[src/rtl/reset_sequencer_pkg.sv]
// Shared types and helpers for the reset sequencer.
package reset_sequencer_pkg;

   typedef enum logic [1:0] {
      ST_RESET     = 2'd0,
      ST_WAIT_LOCK = 2'd1,
      ST_HOLD      = 2'd2,
      ST_RUN       = 2'd3
   } t_rst_seq_state;

   // Counter width able to hold 0..n-1, never narrower than one bit.
   function automatic int unsigned f_cnt_width(input int unsigned n);
      return (n <= 2) ? 1 : $clog2(n);
   endfunction

endpackage

[src/rtl/sync_bit.sv]
// N-stage single-bit synchronizer, async active-low reset to 0.
module sync_bit #(
   parameter int unsigned par_stages = 2
) (
   input  logic clk,
   input  logic rst_n,
   input  logic d,
   output logic q
);

   logic [par_stages-1:0] chain;

   // Shift the asynchronous input through the flop chain.
   always_ff @(posedge clk or negedge rst_n) begin
      if (!rst_n) begin
         chain <= '0;
      end else begin
         chain <= {chain[par_stages-2:0], d};
      end
   end

   assign q = chain[par_stages-1];

endmodule

[src/rtl/reset_sequencer.sv]
// Sequences the downstream synchronous reset from board reset and MMCM lock.
module reset_sequencer
   import reset_sequencer_pkg::*;
#(
   parameter int unsigned par_sync_stages        = 2,
   parameter int unsigned par_lock_stable_cycles = 1024,
   parameter int unsigned par_hold_cycles        = 16,
   parameter int unsigned par_cnt_width          = 8
) (
   input  logic                     i_clk_mhz,
   input  logic                     i_rstn_mhz,
   input  logic                     i_locked,
   input  logic                     i_sw_rst_req,
   output logic                     o_rst_mhz,
   output logic                     o_rst_done,
   output logic [par_cnt_width-1:0] o_lock_lost_cnt
);

   localparam int unsigned STABLE_W = f_cnt_width(par_lock_stable_cycles);
   localparam int unsigned HOLD_W   = f_cnt_width(par_hold_cycles);
   localparam logic [STABLE_W-1:0]      STABLE_LAST = STABLE_W'(par_lock_stable_cycles - 1);
   localparam logic [HOLD_W-1:0]        HOLD_LAST   = HOLD_W'(par_hold_cycles - 1);
   localparam logic [par_cnt_width-1:0] CNT_MAX     = '1;

   logic [par_sync_stages-1:0] rel_chain;
   logic                       s_rst_int;
   logic                       s_locked;

   t_rst_seq_state             state;
   t_rst_seq_state             state_nxt;
   logic [STABLE_W-1:0]        stable_cnt;
   logic [STABLE_W-1:0]        stable_nxt;
   logic [HOLD_W-1:0]          hold_cnt;
   logic [HOLD_W-1:0]          hold_nxt;
   logic [par_cnt_width-1:0]   lost_nxt;
   logic                       rst_nxt;
   logic                       done_nxt;

   // Reset-release chain: asserts at once, releases after par_sync_stages edges.
   always_ff @(posedge i_clk_mhz or negedge i_rstn_mhz) begin
      if (!i_rstn_mhz) begin
         rel_chain <= '0;
      end else begin
         rel_chain <= {rel_chain[par_sync_stages-2:0], 1'b1};
      end
   end

   assign s_rst_int = ~rel_chain[par_sync_stages-1];

   // Bring the MMCM lock into the local clock domain.
   sync_bit #(
      .par_stages (par_sync_stages)
   ) u_lock_sync (
      .clk   (i_clk_mhz),
      .rst_n (i_rstn_mhz),
      .d     (i_locked),
      .q     (s_locked)
   );

   // State, counters and registered outputs; o_rst_mhz is async-set.
   always_ff @(posedge i_clk_mhz or negedge i_rstn_mhz) begin
      if (!i_rstn_mhz) begin
         state           <= ST_RESET;
         stable_cnt      <= '0;
         hold_cnt        <= '0;
         o_lock_lost_cnt <= '0;
         o_rst_mhz       <= 1'b1;
         o_rst_done      <= 1'b0;
      end else begin
         state           <= state_nxt;
         stable_cnt      <= stable_nxt;
         hold_cnt        <= hold_nxt;
         o_lock_lost_cnt <= lost_nxt;
         o_rst_mhz       <= rst_nxt;
         o_rst_done      <= done_nxt;
      end
   end

   // Next-state, counter and output decode.
   always_comb begin
      state_nxt  = state;
      stable_nxt = stable_cnt;
      hold_nxt   = hold_cnt;
      lost_nxt   = o_lock_lost_cnt;

      if (s_rst_int) begin
         state_nxt  = ST_RESET;
         stable_nxt = '0;
         hold_nxt   = '0;
      end else begin
         unique case (state)
            ST_RESET: begin
               state_nxt  = ST_WAIT_LOCK;
               stable_nxt = '0;
               hold_nxt   = '0;
            end
            ST_WAIT_LOCK: begin
               hold_nxt = '0;
               if (!s_locked) begin
                  stable_nxt = '0;
               end else if (stable_cnt == STABLE_LAST) begin
                  stable_nxt = '0;
                  state_nxt  = ST_HOLD;
               end else begin
                  stable_nxt = stable_cnt + STABLE_W'(1);
               end
            end
            ST_HOLD: begin
               stable_nxt = '0;
               if (!s_locked) begin
                  hold_nxt  = '0;
                  state_nxt = ST_WAIT_LOCK;
               end else if (hold_cnt == HOLD_LAST) begin
                  hold_nxt  = '0;
                  state_nxt = ST_RUN;
               end else begin
                  hold_nxt = hold_cnt + HOLD_W'(1);
               end
            end
            ST_RUN: begin
               stable_nxt = '0;
               hold_nxt   = '0;
               if (!s_locked) begin
                  state_nxt = ST_WAIT_LOCK;
                  if (o_lock_lost_cnt != CNT_MAX) begin
                     lost_nxt = o_lock_lost_cnt + par_cnt_width'(1);
                  end
               end else if (i_sw_rst_req) begin
                  state_nxt = ST_HOLD;
               end
            end
            default: begin
               state_nxt  = ST_RESET;
               stable_nxt = '0;
               hold_nxt   = '0;
            end
         endcase
      end

      rst_nxt  = (state_nxt != ST_RUN);
      done_nxt = (state_nxt == ST_RUN) && (state != ST_RUN);
   end

endmodule
[config.mk]
export PLATFORM = ihp-sg13g2
export DESIGN_NAME = reset_sequencer
export DESIGN_NICKNAME = d
export VERILOG_FILES = /design/src/rtl/reset_sequencer_pkg.sv /design/src/rtl/sync_bit.sv /design/src/rtl/reset_sequencer.sv
export SDC_FILE = /design/constraint.sdc
export NUM_CORES = 1
export LEC_CHECK = 0
export ABC_AREA = 1
export BUFFER_PORTS_ARGS = -buffer_cell sg13g2_buf_1
export CAP_MARGIN = 5
export CORE_MARGIN = 30
export CORE_UTILIZATION = 51
export DETAILED_ROUTE_END_ITERATION = 7
export PLACE_DENSITY = 0.82
export SLEW_MARGIN = 10
export SYNTH_ARGS = -nofsm -noshare
export SYNTH_HDL_FRONTEND = slang
export SYNTH_SLANG_ARGS = --single-unit
[constraint.sdc]
create_clock -name i_clk_mhz -period 1.15 [get_ports i_clk_mhz]
set_clock_uncertainty 0.05 [all_clocks]
set_input_delay 0.0575 -clock i_clk_mhz [delete_from_list [all_inputs] [get_ports i_clk_mhz]]
set_output_delay 0.0575 -clock i_clk_mhz [all_outputs]
set_load 0.02 [all_outputs]
==> results.md, run 1 <==
* Core area at 0.00429 mm^2
* Vias in the first global route at 952
* # diodes at 0
* Worst Path Required at 1.21 ns
* CP Max Fanout at 3
* # Taps at 0
* Worst skew pair latency at 0.23 ns
* Mapped Nets at 135
* Distinct cells, synth at 22
* Count leader, synth: dfrbpq_1
* Congestion Overflow GR at 0
* Area after DPL at 0.00250 mm^2
* Via density at 5.23
* RSZ-0062 raised after global routing: true
* Yosys reg bits at 30
* Remaining DRCs at 0
* Initial Utilization at 54.0%
* Area growth syn-to-layout at 20.8%
* Total die area at 0.0162 mm^2
* Worst Reg2Reg Path Length in Cells at 8
* Largest net degree at the start of global routing at 9
* Die W at 127 um
* Ports at 14
* DR iter-0 viols at 48
* GRT Util Overall at 3.17%
* Sw Ratio at 13.6%
* Psw at 0.000256 W
* Final WS setup at -0.0155 ns
* R2r endpoint: o_rst_done
* Final-report hold violation count at 0
* Dominant synthesized flop cell: dfrbpq_1
* Synth area leader: dfrbpq_1
* Actual slew at the worst max-slew pin at 0.231 ns
* Wire length per cell at 19.1 um
* Failing checks: negative setup slack
* Initial antenna violation count at 0
* Inst Count DP at 155
* Share of cells above drive strength 1 at 17.0%
* Final Cell Area at 0.00280 mm^2
* Total number of vias at 984
* Critical R2R Launch: stable_cnt[0]
* Mapped Cells at 131
* CTS tree: done
* Gp weighted congestion at 0.494
* Peak Freq at 858 MHz
* Gate power share at 1.6%
* Max_slew headroom at 90.8%
* Clock Path Buffers at 2
* Status: complete, but fails checks
* Top cells by area, synth: dfrbpq_1 63%, nor2_1 6.0%, nand2_1 5.6%
* Simple-gate portion of the synthesized area at 23.7%
* Synth Warn # at 1
* Routed Metal3 length at 1480 um
* Clock-pin transition on the worst setup and hold timing paths at 0.05 ns
* Post-route insts no fill at 188
* Chip height at 127 um
* Cell Pwr Density at 673 mW/mm^2
* Min cycle time layout at 1.17 ns
* Final Max Slew Viols at 0
* Max rail drop VDD at 6.08 mV
* Maxcap violations at 0
* Routed WL at 3590 um
* Largest family of logic cells by synthesized area: simple AND/OR/NAND/NOR gates
* Depth of the CTS H-tree at 3
* Nets at 187
* Final Cycle Share at 101%
* I/O Buffers at 13
* Sequential power share at 75.1%
* Setup Viol. Count Final at 1
* Hold Path Class: in2async
* Min Hold Slack at 0.0769 ns
* Compound-cell area share of the yosys netlist at 2.66%
* Clock Sinks at 30
* Clock share of power at 23.3%
* First-pass GRT wire length at 5520 um
* Post-synthesis mux area share at 0%
* CP Class: reg2reg
* Antenna viol nets, final at 0
* Syn avg cell area at 17.7 um^2
* Startpoint Class: flop
* # rows at 17
* Worst EP arrival at 1.22 ns
* Leak pwr at 106 nW
* TritonRoute pass-1 iters at 3
* Worst R2R Setup Slack at -0.02 ns
* Total CTS buffers at 9
* Max-fanout violation count at 0
* Area share of the largest cell type after synthesis at 63.5%
* Internal at 0.00163 W
* DPL Wire Length at 2630 um
* Metal2 wire length at 2000 um
* CP endpoint kind: flop
* Seq/Total Area, Yosys at 63.5%
* Clk root buf: buf_2
* Post-synth top cells: 30 x dfrbpq_1, 21 x inv_1, 19 x nor2_1
* Fraction of synthesized cell area in xor and xnor cells at 3.76%
* Synth Cell Area at 0.00232 mm^2
* Metal4 wire length at 106 um
## final cells by class
| type | instances | area (um^2) |
|---|---|---|
| flip-flops and latches | 30 | 1480 |
| multi-input cells | 77 | 731 |
| tie cells | 1 | 7.26 |
| fillers | 207 | 1490 |
| clock inverters | 2 | 10.9 |
| clock buffers | 14 | 118 |
| inverters | 22 | 132 |
| repair buffers | 42 | 316 |
## placed cells by master (no fill, tap or decap), types with 2 or more instances in the layout
master,synthesis,layout
xnor2_1,4,4
buf_2,0,10
nor3_2,2,3
a21oi_1,2,2
buf_1,1,45
nor2_1,19,19
dfrbpq_1,30,24
nand3_1,4,4
a22oi_1,2,2
inv_1,21,23
nand2_1,18,14
dfrbpq_2,0,6
nand2_2,3,7
nor3_1,12,11
nor2b_2,1,4
xor2_1,2,2
## through the flow
| stage | utilization [%] | total power [W] | setup TNS [ns] | setup slack, ns |
|---|---|---|---|---|
| after floorplan | - | 0.00144 | 0 | 0.0000735 |
| after global placement | 58.3 | 0.00146 | 0 | 0.0420 |
| after detailed placement | 58.3 | 0.00146 | -0.0805 | -0.0395 |
| after CTS | 62.2 | 0.00189 | 0 | 0.00360 |
| after global routing | 65.2 | 0.00194 | -0.358 | -0.0963 |
| final | 65.2 | 0.00188 | -0.0155 | -0.0155 |
## cell families (layout without fill, tap and decap cells)
logic type,Yosys count,after routing
buffers and inverters,23,80
AOI/OAI and AO/OA,6,6
other,1,1
xor gates and xnor gates,6,6
and+or+nand+nor,65,65
DFF,30,30
## what timing repair did
action | CTS | global route
pin swaps | 0 | 1
endpoints found under the hold margin | 1 | 0
setup endpoints to repair | 4 | 11
resized for setup | 2 | 9
hold buffers | 1 | 0
setup buffers | 2 | 14
## registers in the layout (all words and copies together), names as in the netlist
signal,cells
stable_cnt,10
o_lock_lost_cnt,8
hold_cnt,4
rel_chain,2
state,2
u_lock_sync.chain,2
o_rst_done,1
o_rst_mhz,1
## worst max-delay path, cell delays in order, from the launching register on
cell      delay [ns]
dfrbpq_2        0.20
nand2_2         0.07
nor3_2          0.10
nand4_1         0.17
nor3_2          0.11
nand3_1         0.11
nand2_2         0.06
nand3_1         0.11
nor2b_2         0.06
## power groups by stage
stage / Clock [W] / Sequential [W] / Combinational [W]
final: 0.000438 / 0.00141 / 0.0000305
after detailed placement: 0 / 0.00143 / 0.0000276
after floorplan: 0 / 0.00143 / 0.00000663
after global routing: 0.000493 / 0.00141 / 0.0000340
after global placement: 0 / 0.00143 / 0.0000259
after CTS: 0.000452 / 0.00141 / 0.0000300
## how the worst max path moves through the flow
stage / start / to / slack (ns) / depth (start not counted)
finish: stable_cnt[0] / o_rst_done / -0.02 / 8
global route: stable_cnt[0] / o_rst_done / -0.1 / 8
CTS: o_lock_lost_cnt[1] / o_lock_lost_cnt[2] / 0.004 / 11
detailed placement: o_lock_lost_cnt[1] / o_lock_lost_cnt[2] / -0.04 / 11
global placement: o_lock_lost_cnt[1] / o_lock_lost_cnt[2] / 0.04 / 11
floorplan: o_lock_lost_cnt[2] / o_lock_lost_cnt[2] / 0.00007 / 10
## metal layers
layer / part of all wire [%] / global-route usage, % / vias up
Metal1: - / - / 538
Metal2: 56 / 7.93 / 432
Metal3: 41 / 5.06 / 14
Metal4: 3.0 / 0 / 0
Metal5: 0 / 0 / -
No activity file was read; power rests on OpenSTA's default activity.
==> run 2: changes to the inputs <==
--- a/config.mk
+++ b/config.mk
@@ -8,7 +8,7 @@
 export ABC_AREA = 1
 export BUFFER_PORTS_ARGS = -buffer_cell sg13g2_buf_1
 export CAP_MARGIN = 5
-export CORE_MARGIN = 30
+export CORE_MARGIN = 20
 export CORE_UTILIZATION = 51
 export DETAILED_ROUTE_END_ITERATION = 7
 export PLACE_DENSITY = 0.82
==> run 2 against run 1 <==
- the flow now finishes without violations
- routed wire length is 1.6% higher
- first-iteration DRC count is 8.3% lower
- final cell count is 0.53% lower
==> results.md, run 2 (synthesis results as in run 1) <==
* CP Max Fanout at 3 (unchanged)
* Multi-input gate area at 749 um^2 (was 731 um^2)
* Clock-pin transition on the worst setup and hold timing paths at 0.05 ns (about the same)
* TritonRoute pass-1 iters at 4 (was 3)
* Share of cells above drive strength 1 at 20.3% (was 17.0%)
* Commonest non-fill, non-tap cells in the layout: 43 x buf_1, 23 x dfrbpq_1, 22 x inv_1 (was 45 x buf_1, 24 x dfrbpq_1, 23 x inv_1)
* I/O Buffers at 13 (unchanged)
* CP endpoint kind: flop (unchanged)
* CTS tree: done (unchanged)
* Gp weighted congestion at 0.498 (was 0.494)
* Worst EP arrival at 1.21 ns (was 1.22 ns)
* Initial antenna violation count at 0 (unchanged)
* Min cycle time layout at 1.15 ns (was 1.17 ns)
* Routed Metal3 length at 1460 um (was 1480 um)
* Final-report hold violation count at 0 (unchanged)
* Hold Startpoint: i_sw_rst_req
* # diodes at 0 (unchanged)
* Critical path origin: stable_cnt[2] (was stable_cnt[0])
* Clk root buf: buf_2 (unchanged)
* Metal2 wire length at 2090 um (was 2000 um)
* Actual slew at the worst max-slew pin at 0.235 ns (was 0.231 ns)
* Final Max Slew Viols at 0 (unchanged)
* # rows at 17 (unchanged)
* Initial Utilization at 53.6% (was 54.0%)
* Hold Path Class: in2reg (was in2async)
* Die W at 107 um (was 127 um)
* Core area at 0.00432 mm^2 (was 0.00429 mm^2)
* Final Cell Area at 0.00282 mm^2 (was 0.00280 mm^2)
* Status: finished clean (was complete, but fails checks)
* Chip height at 107 um (was 127 um)
* Peak Freq at 871 MHz (was 858 MHz)
* Depth of the CTS H-tree at 3 (unchanged)
* Most flop-heavy register: stable_cnt (unchanged)
* Total number of vias at 989 (was 984)
* GRT Util Overall at 5.06% (was 3.17%)
* Congestion Overflow GR at 0 (unchanged)
* Remaining DRCs at 0 (unchanged)
* Worst skew pair latency at 0.23 ns (about the same)
* Max-fanout violation count at 0 (unchanged)
* Worst Path Required at 1.21 ns (about the same)
* Tot Pwr at 0.00190 W (was 0.00188 W)
* Final Cycle Share at 99.8% (was 101%)
* Final Core Density at 65.3% (was 65.2%)
* Area growth syn-to-layout at 21.8% (was 20.8%)
* Leak pwr at 108 nW (was 106 nW)
* Startpoint Class: flop (unchanged)
* Via density at 5.29 (was 5.23)
* Setup Viol. Count Final at 0 (was 1)
* Antenna viol nets, final at 0 (unchanged)
* Register area at 0.00148 mm^2 (about the same)
* Critical R2R Launch: stable_cnt[2] (was stable_cnt[0])
* Fillers at 212 (was 207)
* Largest regs: stable_cnt: 10 flops, o_lock_lost_cnt: 8 flops, hold_cnt: 4 flops (unchanged)
* Vias in the first global route at 990 (was 952)
* RSZ-0062 raised after global routing: true (unchanged)
* Wire length per cell at 19.5 um (was 19.1 um)
* Max_slew headroom at 90.6% (was 90.8%)
* Routed WL at 3640 um (was 3590 um)
* Total CTS buffers at 9 (unchanged)
* Total die area at 0.0115 mm^2 (was 0.0162 mm^2)
* Most common cell after layout, fill and taps aside: buf_1 (unchanged)
* DR iter-0 viols at 44 (was 48)
* Maxcap violations at 0 (unchanged)
* Clock Sinks at 30 (unchanged)
* Area after DPL at 0.00249 mm^2 (was 0.00250 mm^2)
* Flip-flop count of the largest register after layout at 10 (unchanged)
* Max rail drop VDD at 6.77 mV (was 6.08 mV)
* # Taps at 0 (unchanged)
* DPL Wire Length at 2540 um (was 2630 um)
* Metal4 wire length at 93 um (was 106 um)
* Min Hold Slack at 0.126 ns (was 0.0769 ns)
* First-pass GRT wire length at 5880 um (was 5520 um)
* Cell Pwr Density at 673 mW/mm^2 (about the same)
* CP Class: reg2reg (unchanged)
* Ports at 14 (unchanged)
* Nets at 186 (was 187)
* Largest net degree at the start of global routing at 9 (unchanged)
* Clock Path Buffers at 2 (unchanged)
## run 2: path summary, 6_finish.rpt
| path | to | slack, ns | cells after the start |
|---|---|---|---|
| max | o_rst_done | 0.002 | 8 |
| min | state[0] | 0.13 | 4 |
| max reg2reg | o_rst_done | 0.002 | 8 |
| min reg2reg | u_lock_sync.chain[1] | 0.15 | 0 |
| max in group asynchronous | stable_cnt[2] | 0.36 | 3 |
| min in group asynchronous | rel_chain[0] | 0.39 | 2 |
## run 2: layout make-up
class	instances	area share, %
clock inverter	2	0.386
multi-input combinational	77	26.6
inverter	22	4.76
clock buffer	14	4.18
tie	1	0.257
timing repair buffer	41	11.3
sequential	30	52.6
## run 2: power by group
group / switching, W / total, W / internal, W
clock network: 0.000245 / 0.000452 / 0.000207
registers: 0.00000466 / 0.00141 / 0.00141
logic: 0.0000219 / 0.0000328 / 0.0000108
## run 2: layer usage
layer | part of all wire, % | vias up | track usage, %
Metal1 | - | 535 | -
Metal2 | 57 | 440 | 13.6
Metal3 | 40 | 14 | 7.19
Metal4 | 2.6 | 0 | 0.347
Metal5 | 0 | - | 0
## run 2: critical path, stage by stage, from the launching register on
cell,delay (ns)
dfrbpq_2,0.22
inv_8,0.03
nor3_2,0.10
nand4_1,0.14
nor3_2,0.12
nand3_1,0.13
nand2_2,0.06
nand3_1,0.11
nor2b_2,0.06
## run 2: per-stage QoR
stage          setup WS [ns]  TNS, ns  instances
2_1_floorplan      0.0000735        0        131
3_3_place_gp          0.0483        0        154
3_5_place_dp         -0.0714   -0.114        154
4_1_cts              0.00217        0        176
5_1_grt              -0.0912   -0.306        187
6_report             0.00250        0        187
## run 2: timing repair
| item | 4_1_cts | 5_1_grt |
|---|---|---|
| pin swaps | 2 | 4 |
| gates resized for setup | 8 | 9 |
| setup buffers | 5 | 10 |
| hold endpoints to repair | 1 | 2 |
| hold buffers | 1 | 1 |
| setup endpoints to repair | 5 | 9 |
